===== src/rtl/chrom_serial_loader_pkg.sv =====
// Shared widths, frame constants and loader state encoding for the chromosome load path.
package chrom_serial_loader_pkg;

    // Field widths of the 3x1 majority configuration.
    localparam int BITS_MAT   = 36;
    localparam int BITS_ELEM  = 48;
    localparam int OUT        = 1;
    localparam int BITS_MUX   = 2;

    localparam int CHROM_BITS = BITS_MAT + BITS_ELEM * OUT + BITS_MUX;
    localparam int NBYTES     = (CHROM_BITS + 7) / 8;
    localparam logic [7:0] SYNC = 8'hA5;

    typedef enum logic [1:0] {
        HUNT    = 2'd0,
        PAYLOAD = 2'd1,
        CHECK   = 2'd2,
        COMMIT  = 2'd3
    } loader_state_t;

endpackage


===== src/rtl/chrom_serial_loader.sv =====
// Rebuilds the packed chromosome from a sync / payload / XOR-check byte stream and
// commits it atomically to the active chromosome when the fabric is not holding it.
module chrom_serial_loader
    import chrom_serial_loader_pkg::*;
(
    input  logic                  clk,
    input  logic                  rst_n,
    input  logic [7:0]            in_data,
    input  logic                  in_valid,
    output logic                  in_ready,
    input  logic                  hold,
    output logic [CHROM_BITS-1:0] chrom,
    output logic                  chrom_valid,
    output logic                  load_done,
    output logic                  chk_err,
    output logic                  busy,
    output loader_state_t         state
);

    // Handshake: a byte transfers on a rising edge where in_valid && in_ready;
    // in_ready is low only in COMMIT, so a held commit backpressures the stream.

    localparam int CNT_W = $clog2(NBYTES + 1);
    localparam int PBITS = NBYTES * 8;

    logic [CHROM_BITS-1:0] shadow;
    logic [CNT_W-1:0]      cnt;
    logic [7:0]            xr;
    logic [PBITS-1:0]      byte_pos;
    logic [PBITS-1:0]      byte_mask;
    logic                  take;

    assign take     = in_valid && in_ready;
    assign in_ready = (state != COMMIT);
    assign busy     = (state != HUNT);

    // Place the incoming byte at its lane; lanes past CHROM_BITS fall off on truncation.
    always_comb begin
        byte_pos  = PBITS'(in_data) << {cnt, 3'b000};
        byte_mask = PBITS'(8'hFF)   << {cnt, 3'b000};
    end

    always_ff @(posedge clk or negedge rst_n) begin
        if (!rst_n) begin
            state       <= HUNT;
            chrom       <= '0;
            shadow      <= '0;
            chrom_valid <= 1'b0;
            load_done   <= 1'b0;
            chk_err     <= 1'b0;
            cnt         <= '0;
            xr          <= '0;
        end else begin
            load_done <= 1'b0;
            chk_err   <= 1'b0;
            case (state)
                HUNT: begin
                    if (take && in_data == SYNC) begin
                        state <= PAYLOAD;
                        cnt   <= '0;
                        xr    <= '0;
                    end
                end
                PAYLOAD: begin
                    if (take) begin
                        shadow <= (shadow & ~byte_mask[CHROM_BITS-1:0]) | byte_pos[CHROM_BITS-1:0];
                        xr     <= xr ^ in_data;
                        cnt    <= cnt + 1'b1;
                        if (cnt == CNT_W'(NBYTES - 1)) begin
                            state <= CHECK;
                        end
                    end
                end
                CHECK: begin
                    if (take) begin
                        if (in_data == xr) begin
                            state <= COMMIT;
                        end else begin
                            chk_err <= 1'b1;
                            state   <= HUNT;
                        end
                    end
                end
                COMMIT: begin
                    if (!hold) begin
                        chrom       <= shadow;
                        chrom_valid <= 1'b1;
                        load_done   <= 1'b1;
                        state       <= HUNT;
                    end
                end
                default: state <= HUNT;
            endcase
        end
    end

endmodule


===== config.mk =====
export PLATFORM = ihp-sg13g2
export DESIGN_NAME = chrom_serial_loader
export DESIGN_NICKNAME = d
export VERILOG_FILES = /design/src/rtl/chrom_serial_loader_pkg.sv /design/src/rtl/chrom_serial_loader.sv
export SDC_FILE = /design/constraint.sdc
export NUM_CORES = 1
export LEC_CHECK = 0
export BUFFER_PORTS_ARGS = -buffer_cell sg13g2_buf_2
export CAP_MARGIN = 20
export CORE_MARGIN = 20
export CORE_UTILIZATION = 45
export CTS_BUF_LIST = sg13g2_buf_8 sg13g2_buf_16
export DETAILED_ROUTE_END_ITERATION = 8
export GPL_TIMING_DRIVEN = 0
export PLACE_DENSITY = 0.67
export SKIP_CTS_REPAIR_TIMING = 1
export SYNTH_ARGS = -nofsm -noshare
export SYNTH_HDL_FRONTEND = slang
export SYNTH_SLANG_ARGS = --single-unit

===== constraint.sdc =====
create_clock -name clk -period 1.6 [get_ports clk]
set_clock_uncertainty 0.05 [all_clocks]
set_input_delay 0.16 -clock clk [delete_from_list [all_inputs] [get_ports clk]]
set_output_delay 0.16 -clock clk [all_outputs]
set_load 0.02 [all_outputs]

===== ihp-sg13g2_excerpts/config.mk =====
# Excerpt of ihp-sg13g2/config.mk
# The design's config.mk overrides what is set with ?=.
export DONT_USE_CELLS += \
sg13g2_lgcp_1 \
sg13g2_sighold \
sg13g2_slgcp_1 \
sg13g2_dfrbp_2
export MIN_ROUTING_LAYER    ?= Metal2
export MAX_ROUTING_LAYER    ?= Metal5

===== ihp-sg13g2_excerpts/tech.lef =====
# Excerpt of ihp-sg13g2/lef/sg13g2_tech.lef
LAYER Metal2
  TYPE ROUTING ;
  DIRECTION VERTICAL ;
  PITCH 0.48 ;
  WIDTH 0.20 ;
END Metal2
LAYER Metal3
  TYPE ROUTING ;
  DIRECTION HORIZONTAL ;
  PITCH 0.42 ;
  WIDTH 0.20 ;
END Metal3
LAYER Metal4
  TYPE ROUTING ;
  DIRECTION VERTICAL ;
  PITCH 0.48 ;
  WIDTH 0.20 ;
END Metal4
LAYER Metal5
  TYPE ROUTING ;
  DIRECTION HORIZONTAL ;
  PITCH 0.42 ;
  WIDTH 0.20 ;
END Metal5
# Excerpt of ihp-sg13g2/lef/sg13g2_stdcell.lef
SITE CoreSite
  CLASS CORE ;
  SIZE 0.48 BY 3.78 ;
END CoreSite

===== ihp-sg13g2_excerpts/setRC.tcl =====
# Excerpt of ihp-sg13g2/setRC.tcl
# kohm/um and pF/um, for estimates until the routed wires are extracted.
set_layer_rc -layer Metal2 -resistance 2.53519E-03 -capacitance 1.69121E-04
set_layer_rc -layer Metal3 -resistance 1.54329E-03 -capacitance 1.82832E-04
set_layer_rc -layer Metal4 -resistance 6.31424E-04 -capacitance 1.66454E-04
set_layer_rc -layer Metal5 -resistance 6.84051E-04 -capacitance 8.57431E-05
set_wire_rc -signal -resistance 2.07259E-03 -capacitance 1.73072E-04
set_wire_rc -clock -resistance 2.48603E-03 -capacitance 1.44812E-04

===== ihp-sg13g2_excerpts/cells.lib =====
/* Parts of the Liberty data used for synthesis and timing (excerpt, values as in the source).
   Cells: for some kinds of gate, the type with the most instances after synthesis. Some cells of
   the worst setup path after synthesis are included. Delay tables are given for some arcs of that
   path, cut to the rows and columns near its slews and loads. Of an arc's conditions, only those
   that set its delay on the path are kept. Everything else is left out. */
/* ihp-sg13g2/lib/sg13g2_stdcell_typ_1p20V_25C.lib */
library (sg13g2_stdcell_typ_1p20V_25C) {
  delay_model : table_lookup;
  capacitive_load_unit (1,pf);
  leakage_power_unit : "1pW";
  time_unit : "1ns";
  voltage_unit : "1V";
  nom_temperature : 25;
  nom_voltage : 1.2;
  operating_conditions (sg13g2_stdcell_typ_1p20V_25C) {
    process : 1;
    temperature : 25;
    voltage : 1.2;
  }
  lu_table_template (TIMING_DELAY_7x7ds1) {
    variable_1 : input_net_transition;
    variable_2 : total_output_net_capacitance;
  }
  cell (sg13g2_buf_1) {
    area : 7.2576;
    cell_leakage_power : 110.317;
    pin (X) {
      direction : "output";
      function : "A";
      max_capacitance : 0.3;
    }
    pin (A) {
      direction : "input";
      capacitance : 0.00226339;
      rise_capacitance : 0.00229273;
      fall_capacitance : 0.00223405;
    }
  }
  cell (sg13g2_buf_2) {
    area : 9.072;
    pin (X) {
      direction : "output";
      function : "A";
      max_capacitance : 0.6;
      timing () {
        related_pin : "A";
        timing_sense : positive_unate;
        timing_type : combinational;
        cell_rise (TIMING_DELAY_7x7ds1) {
          index_1 ("0.0186, 0.0966, 0.174");
          index_2 ("0.001, 0.0468, 0.078");
          values ( \
            "0.0560683, 0.126202, 0.169967", \
            "0.0935084, 0.164723, 0.20844", \
            "0.117733, 0.190429, 0.234213" \
          );
        }
      }
    }
    pin (A) {
      direction : "input";
      capacitance : 0.00261926;
      rise_capacitance : 0.002663;
      fall_capacitance : 0.00257552;
    }
  }
  cell (sg13g2_dfrbpq_1) {
    area : 48.9888;
    cell_leakage_power : 510.516;
    pin (Q) {
      direction : "output";
      function : "IQ";
      max_capacitance : 0.3;
      timing () {
        related_pin : "CLK";
        timing_sense : non_unate;
        timing_type : rising_edge;
        cell_rise (TIMING_DELAY_7x7ds1) {
          index_1 ("0.0186, 0.0966, 0.174");
          index_2 ("0.0234, 0.039");
          values ( \
            "0.221556, 0.264872", \
            "0.259702, 0.303134", \
            "0.28525, 0.328671" \
          );
        }
      }
    }
    pin (CLK) {
      direction : "input";
      capacitance : 0.00276968;
      rise_capacitance : 0.00296935;
      fall_capacitance : 0.00253673;
    }
    pin (D) {
      direction : "input";
      capacitance : 0.00141962;
      rise_capacitance : 0.00140953;
      fall_capacitance : 0.00142972;
    }
    pin (RESET_B) {
      direction : "input";
      capacitance : 0.00508666;
      rise_capacitance : 0.00509659;
      fall_capacitance : 0.00507838;
    }
    ff (IQ,IQN) {
      clear : "RESET_B'";
      clocked_on : "CLK";
      next_state : "D";
    }
  }
  cell (sg13g2_inv_1) {
    area : 5.4432;
    cell_leakage_power : 63.0032;
    pin (Y) {
      direction : "output";
      function : "!(A)";
      max_capacitance : 0.3;
    }
    pin (A) {
      direction : "input";
      capacitance : 0.00286745;
      rise_capacitance : 0.0029192;
      fall_capacitance : 0.00281571;
    }
  }
  cell (sg13g2_mux2_1) {
    area : 18.144;
    cell_leakage_power : 246.339;
    pin (X) {
      direction : "output";
      function : "(!S*A0)+(S*A1)";
      max_capacitance : 0.3;
      timing () {
        related_pin : "S";
        timing_sense : negative_unate;
        timing_type : combinational;
        when : "(A0 * !A1)";
        cell_fall (TIMING_DELAY_7x7ds1) {
          index_1 ("0.0186, 0.0966, 0.174");
          index_2 ("0.001, 0.0234, 0.039");
          values ( \
            "0.138607, 0.204684, 0.240811", \
            "0.171992, 0.237997, 0.274246", \
            "0.193266, 0.259153, 0.295551" \
          );
        }
      }
    }
    pin (A0) {
      direction : "input";
      capacitance : 0.00278055;
      rise_capacitance : 0.00282301;
      fall_capacitance : 0.00273808;
    }
    pin (A1) {
      direction : "input";
      capacitance : 0.00288461;
      rise_capacitance : 0.0029269;
      fall_capacitance : 0.00284232;
    }
    pin (S) {
      direction : "input";
      capacitance : 0.00505031;
      rise_capacitance : 0.00509659;
      fall_capacitance : 0.00500403;
    }
  }
  cell (sg13g2_nand2_1) {
    area : 7.2576;
    pin (Y) {
      direction : "output";
      function : "!(A*B)";
      max_capacitance : 0.3;
      timing () {
        related_pin : "B";
        timing_sense : negative_unate;
        timing_type : combinational;
        cell_fall (TIMING_DELAY_7x7ds1) {
          index_1 ("0.0186, 0.0966");
          index_2 ("0.001, 0.0234");
          values ( \
            "0.0350609, 0.128175", \
            "0.0596944, 0.16506" \
          );
        }
      }
    }
    pin (A) {
      direction : "input";
      capacitance : 0.00288593;
      rise_capacitance : 0.00292764;
      fall_capacitance : 0.00284422;
    }
    pin (B) {
      direction : "input";
      capacitance : 0.00297812;
      rise_capacitance : 0.00309603;
      fall_capacitance : 0.0028602;
    }
  }
  cell (sg13g2_nor2_1) {
    area : 7.2576;
    cell_leakage_power : 82.9235;
    pin (Y) {
      direction : "output";
      function : "!(A+B)";
      max_capacitance : 0.3;
      timing () {
        related_pin : "B";
        timing_sense : negative_unate;
        timing_type : combinational;
        cell_rise (TIMING_DELAY_7x7ds1) {
          index_1 ("0.0186, 0.0966, 0.174");
          index_2 ("0.001, 0.0234, 0.039");
          values ( \
            "0.0354437, 0.167884, 0.257977", \
            "0.0583183, 0.203188, 0.293381", \
            "0.0706742, 0.236449, 0.327929" \
          );
        }
      }
    }
    pin (A) {
      direction : "input";
      capacitance : 0.00304068;
      rise_capacitance : 0.00301218;
      fall_capacitance : 0.00306918;
    }
    pin (B) {
      direction : "input";
      capacitance : 0.00291906;
      rise_capacitance : 0.00299277;
      fall_capacitance : 0.00284534;
    }
  }
}

# Cells and area after synthesis, for the excerpt's cell types
synth_cell_usage:
  columns: ["lib_cell", "n", "total_area_um2"]
  rows:
  - ["dfrbpq_1", 189, 9258.9]
  - ["mux2_1", 124, 2249.9]
  - ["nor2_1", 21, 152.4]
  - ["buf_1", 17, 123.4]
  - ["inv_1", 14, 76.2]
  - ["buf_2", 12, 108.9]
  - ["nand2_1", 5, 36.3]
  - ["types not in the excerpt (22)", 136, 2071.7]
  - ["total", 518, 14077.6]

# Slew, load and delay along the worst setup path after synthesis
# Ideal clock, no wire load.
synth_path_start:
  kind: "register -> register"
  launch_clk_at_ns: 0.0000
synth_path_arcs:
  columns: ["lib_cell", "arc", "edge_in_out", "in_slew_ns", "fanout", "load_cap_pF", "arc_delay_ns", "t_out_ns"]
  rows:
  - ["dfrbpq_1", "CLK->Q", "rise->rise", 0.0000, 2, 0.0287, 0.2272, 0.2272]
  - ["buf_8", "A->X", "rise->rise", 0.1244, 9, 0.0277, 0.1132, 0.3404]
  - ["nand2_1", "B->Y", "rise->fall", 0.0320, 2, 0.0228, 0.1322, 0.4726]
  - ["nor2_1", "B->Y", "fall->rise", 0.1377, 1, 0.0027, 0.0765, 0.5490]
  - ["buf_2", "A->X", "rise->rise", 0.0629, 7, 0.0198, 0.1064, 0.6555]
  - ["buf_4", "A->X", "rise->rise", 0.0529, 10, 0.0461, 0.1263, 0.7818]
  - ["buf_2", "A->X", "rise->rise", 0.0628, 10, 0.0510, 0.1539, 0.9356]
  - ["mux2_1", "S->X", "rise->fall", 0.1127, 1, 0.0014, 0.1777, 1.1133]
synth_capture:
  arrival_time_ns: 1.1133
  t_required_ns: 1.4279
  slack_ns: 0.3146

==> flow_summary_export.csv <==
group,metric,value,unit
run_status,status,"finished, violations left",
run_status,violations,"max-fanout violations",
synth,ys_warn_count,1,
timing,layout_worst_path_cycle_share,0.945,
synth,synth_nets,530,
worst_setup_path,reg2reg_setup_slack,0.09,ns
timing,timing.fmax,661,MHz
timing,maxSlewViolCount,0,
clocking,clock_latency_on_the_worst_skew_pair,0.37,ns
clocking,ctsRootBufferMaster,"sg13g2_buf_8",
floorplanning,core_area,0.0307,mm^2
placement,place_ws,-0.352,ns
synth,synth_area,0.0141,mm^2
global_routing,antenna_found_initial,0,
synth,postSynthAreaPerCell,27.2,um^2
worst_setup_path,crit_path_category,"reg2reg",
floorplanning,placement_rows,46,
timing,fanout_violations,1,
routing,maxUsedRoutingLayer,"Metal4",
worst_setup_path,worstPathRequired,1.80,ns
floorplanning,die_y,217,um
clocking,cts_buf_count,49,
routing,vias_per_cell,6.26,
routing,drt_first_pass_iters,4,
timing,timing.max_slew.rel_slack,0.869,
hold_path,min_to,"shadow[3]$_DFFE_PN0P_",
floorplanning,die-area,0.0470,mm^2
placement,hpwlAfterDp,19300,um
routing,antenna_violating_nets_post_route,0,
routing,wl_per_cell,35.9,um
hold_path,worst_hold_path_type,"in2reg",
floorplanning,die_width,217,um
timing,final.setup.worst_slack,0.0875,ns
synth,postSynthCellCount,518,
global_routing,wire_length_of_the_first_global_routing_pass,38800,um
layout,areaGrowthSynthToFinish,20.6,%
placement,io_buffers,95,
worst_setup_path,worst_r2r_path_depth,10,
routing,routedLengthmetal2,13400,um
routing,wl,26000,um
clocking,ctsLongestPathBuffers,3,
floorplanning,floorplan.io_pins,105,
layout,layout.core_utilization,0.553,
clocking,h_tree_depth,5,
timing,final-hold-violation-count,0,
routing,drc,0,
pwr,post-layout-total-power,13.8,mW
pwr,total_leakage_power,1000,nW
layout,antennaDiodeCount,0,
hold_path,source_of_the_worst_hold_timing_path,"in_data[3]",
global_routing,grt_max_degree,17,
layout,layout-drive-gt1-share,0.318,
layout,nets,734,
worst_setup_path,critical_path.endpoint_type,"flip-flop",
synth,yosysUniqueCellTypes,29,
clocking,clk_pin_slew,0.03,ns
placement,gp_congestion,0.549,
timing,setup_tns,0,ns
timing,setup_repair_after_global_routing_missed_its_margin,"no",
worst_setup_path,critical_r2r_capture,"chrom[26]$_DFFE_PN0P_",
routing,vias,4524,
timing,finalCriticalPeriod,1.51,ns
pwr,peakVddDrop,5.59,mV
timing,setup_violations,0,
routing,wl_metal4,411,um
worst_setup_path,critPathLaunchType,"flip-flop",
global_routing,groute.usage.overall,0.0737,
routing,metal3_length,12100,um
global_routing,global_route.overflow_total,0,
worst_setup_path,critical_path.max_fanout,8,
worst_setup_path,signal_arrival_time_at_the_worst_endpoint,1.72,ns
clocking,cts_tree,"built",
hold_path,worst_hold_path.num_cells,2,
worst_setup_path,r2r_start,"state[1]$_DFFE_PN0P_",
clocking,clock_sink_count,189,
routing,detail_route.iter0.violations,205,
floorplanning,initial_core_util,0.458,
pwr,power_density,816,mW/mm^2
timing,worstMarginPinSlew,0.328,ns
floorplanning,taps,0,
synth,ys.flop_type,"sg13g2_dfrbpq_1",
synth,synth.ff_latch_count,189,
global_routing,grt_pass1_vias,4998,
synth,synth_seq_area_share,0.658,
flow_run,max_cap_viol_count,0,
==> cell families (layout without fill, tap and decap cells) <==
family / after synthesis / in the layout / share of synthesized area
multiplexers: 172 / 172 / 0.228
AO/OA/AOI/OAI: 29 / 29 / 0.0200
flip-flops: 189 / 189 / 0.658
buffers and inverters: 58 / 263 / 0.0458
AND/OR/NAND/NOR: 62 / 62 / 0.0405
XOR/XNOR: 8 / 8 / 0.00825
==> placed cells by master, fill, tap and decap left out, types with 11 or more instances in the layout <==
cell	netlist	layout
sg13g2_buf_1	17	67
sg13g2_buf_8	13	49
sg13g2_mux2_2	48	48
sg13g2_o21ai_1	12	12
sg13g2_dfrbpq_1	189	189
sg13g2_buf_2	12	107
sg13g2_buf_16	0	16
sg13g2_nor2b_1	11	11
sg13g2_nor2_1	21	20
sg13g2_inv_1	14	17
sg13g2_mux2_1	124	124
==> routing by layer <==
metal,global-route usage,vias up
Metal5,0,-
Metal4,0,0
Metal3,0.122,74
Metal2,0.178,2080
Metal1,-,2370
==> synthesized netlist by cell type, types with 4 or more instances <==
master | instances | area, um^2
sg13g2_a21oi_1 | 7 | 63.5
sg13g2_a22oi_1 | 10 | 108
sg13g2_buf_1 | 17 | 123
sg13g2_buf_2 | 12 | 109
sg13g2_buf_8 | 13 | 307
sg13g2_dfrbpq_1 | 189 | 9260
sg13g2_inv_1 | 14 | 76.2
sg13g2_mux2_1 | 124 | 2250
sg13g2_mux2_2 | 48 | 958
sg13g2_nand2_1 | 5 | 36.3
sg13g2_nand2b_1 | 4 | 36.3
sg13g2_nor2_1 | 21 | 152
sg13g2_nor2b_1 | 11 | 99.8
sg13g2_o21ai_1 | 12 | 109
sg13g2_xor2_1 | 8 | 116
==> how the worst max path moves through the flow <==
stage | slack [ns] | endpoint | from
after floorplan | 0.31 | chrom[11]$_DFFE_PN0P_ | state[1]$_DFFE_PN0P_
final | 0.09 | chrom[26]$_DFFE_PN0P_ | state[1]$_DFFE_PN0P_
after global routing | 0.01 | shadow[17]$_DFFE_PN0P_ | state[0]$_DFFE_PN0P_
after global placement | -1.04 | chrom[35]$_DFFE_PN0P_ | rst_n
after detailed placement | -0.35 | chrom[14]$_DFFE_PN0P_ | state[1]$_DFFE_PN0P_
after CTS | -0.39 | chrom[14]$_DFFE_PN0P_ | state[1]$_DFFE_PN0P_
==> critical path, stage by stage (launching register included) <==
cell             delay, ns
sg13g2_dfrbpq_1       0.21
sg13g2_buf_8          0.09
sg13g2_buf_2          0.11
sg13g2_nand2_1        0.10
sg13g2_nor2_2         0.09
sg13g2_buf_8          0.11
sg13g2_buf_4          0.10
sg13g2_buf_4          0.13
sg13g2_buf_2          0.11
sg13g2_buf_4          0.13
sg13g2_mux2_1         0.17
==> metrics by stage <==
stage | hold slack, ns | cells | instance area, um^2
6_report | 0.0246 | 723 | 17000
5_1_grt | 0.0196 | 723 | 17000
4_1_cts | -0.0644 | 719 | 16900
3_5_place_dp | 0.252 | 667 | 15300
3_3_place_gp | 0.247 | 613 | 14900
2_1_floorplan | 0.207 | 518 | 14100
==> registers in the layout, summed over array words and instances, names as in the netlist <==
register / cells
state: 2
xr: 8
load_done: 1
shadow: 86
chk_err: 1
chrom: 86
cnt: 4
chrom_valid: 1
==> where the power goes <==
group	total, mW	switching (mW)	internal (mW)
clock network	4.40	1.43	2.97
logic	1.28	0.519	0.761
registers	8.16	0.378	7.78
total	13.8	2.33	11.5
==> area by class of cell <==
class                           instances  area, um^2
Timing Repair Buffer                  153        1360
Inverter                               14        76.2
Fill cell                            1517       13700
Clock buffer                           49        1500
Clock inverter                          3        16.3
Buffer                                 44         582
Sequential cell                       189        9260
Multi-Input combinational cell        271        4180
Power figures use the tool's default switching activity.
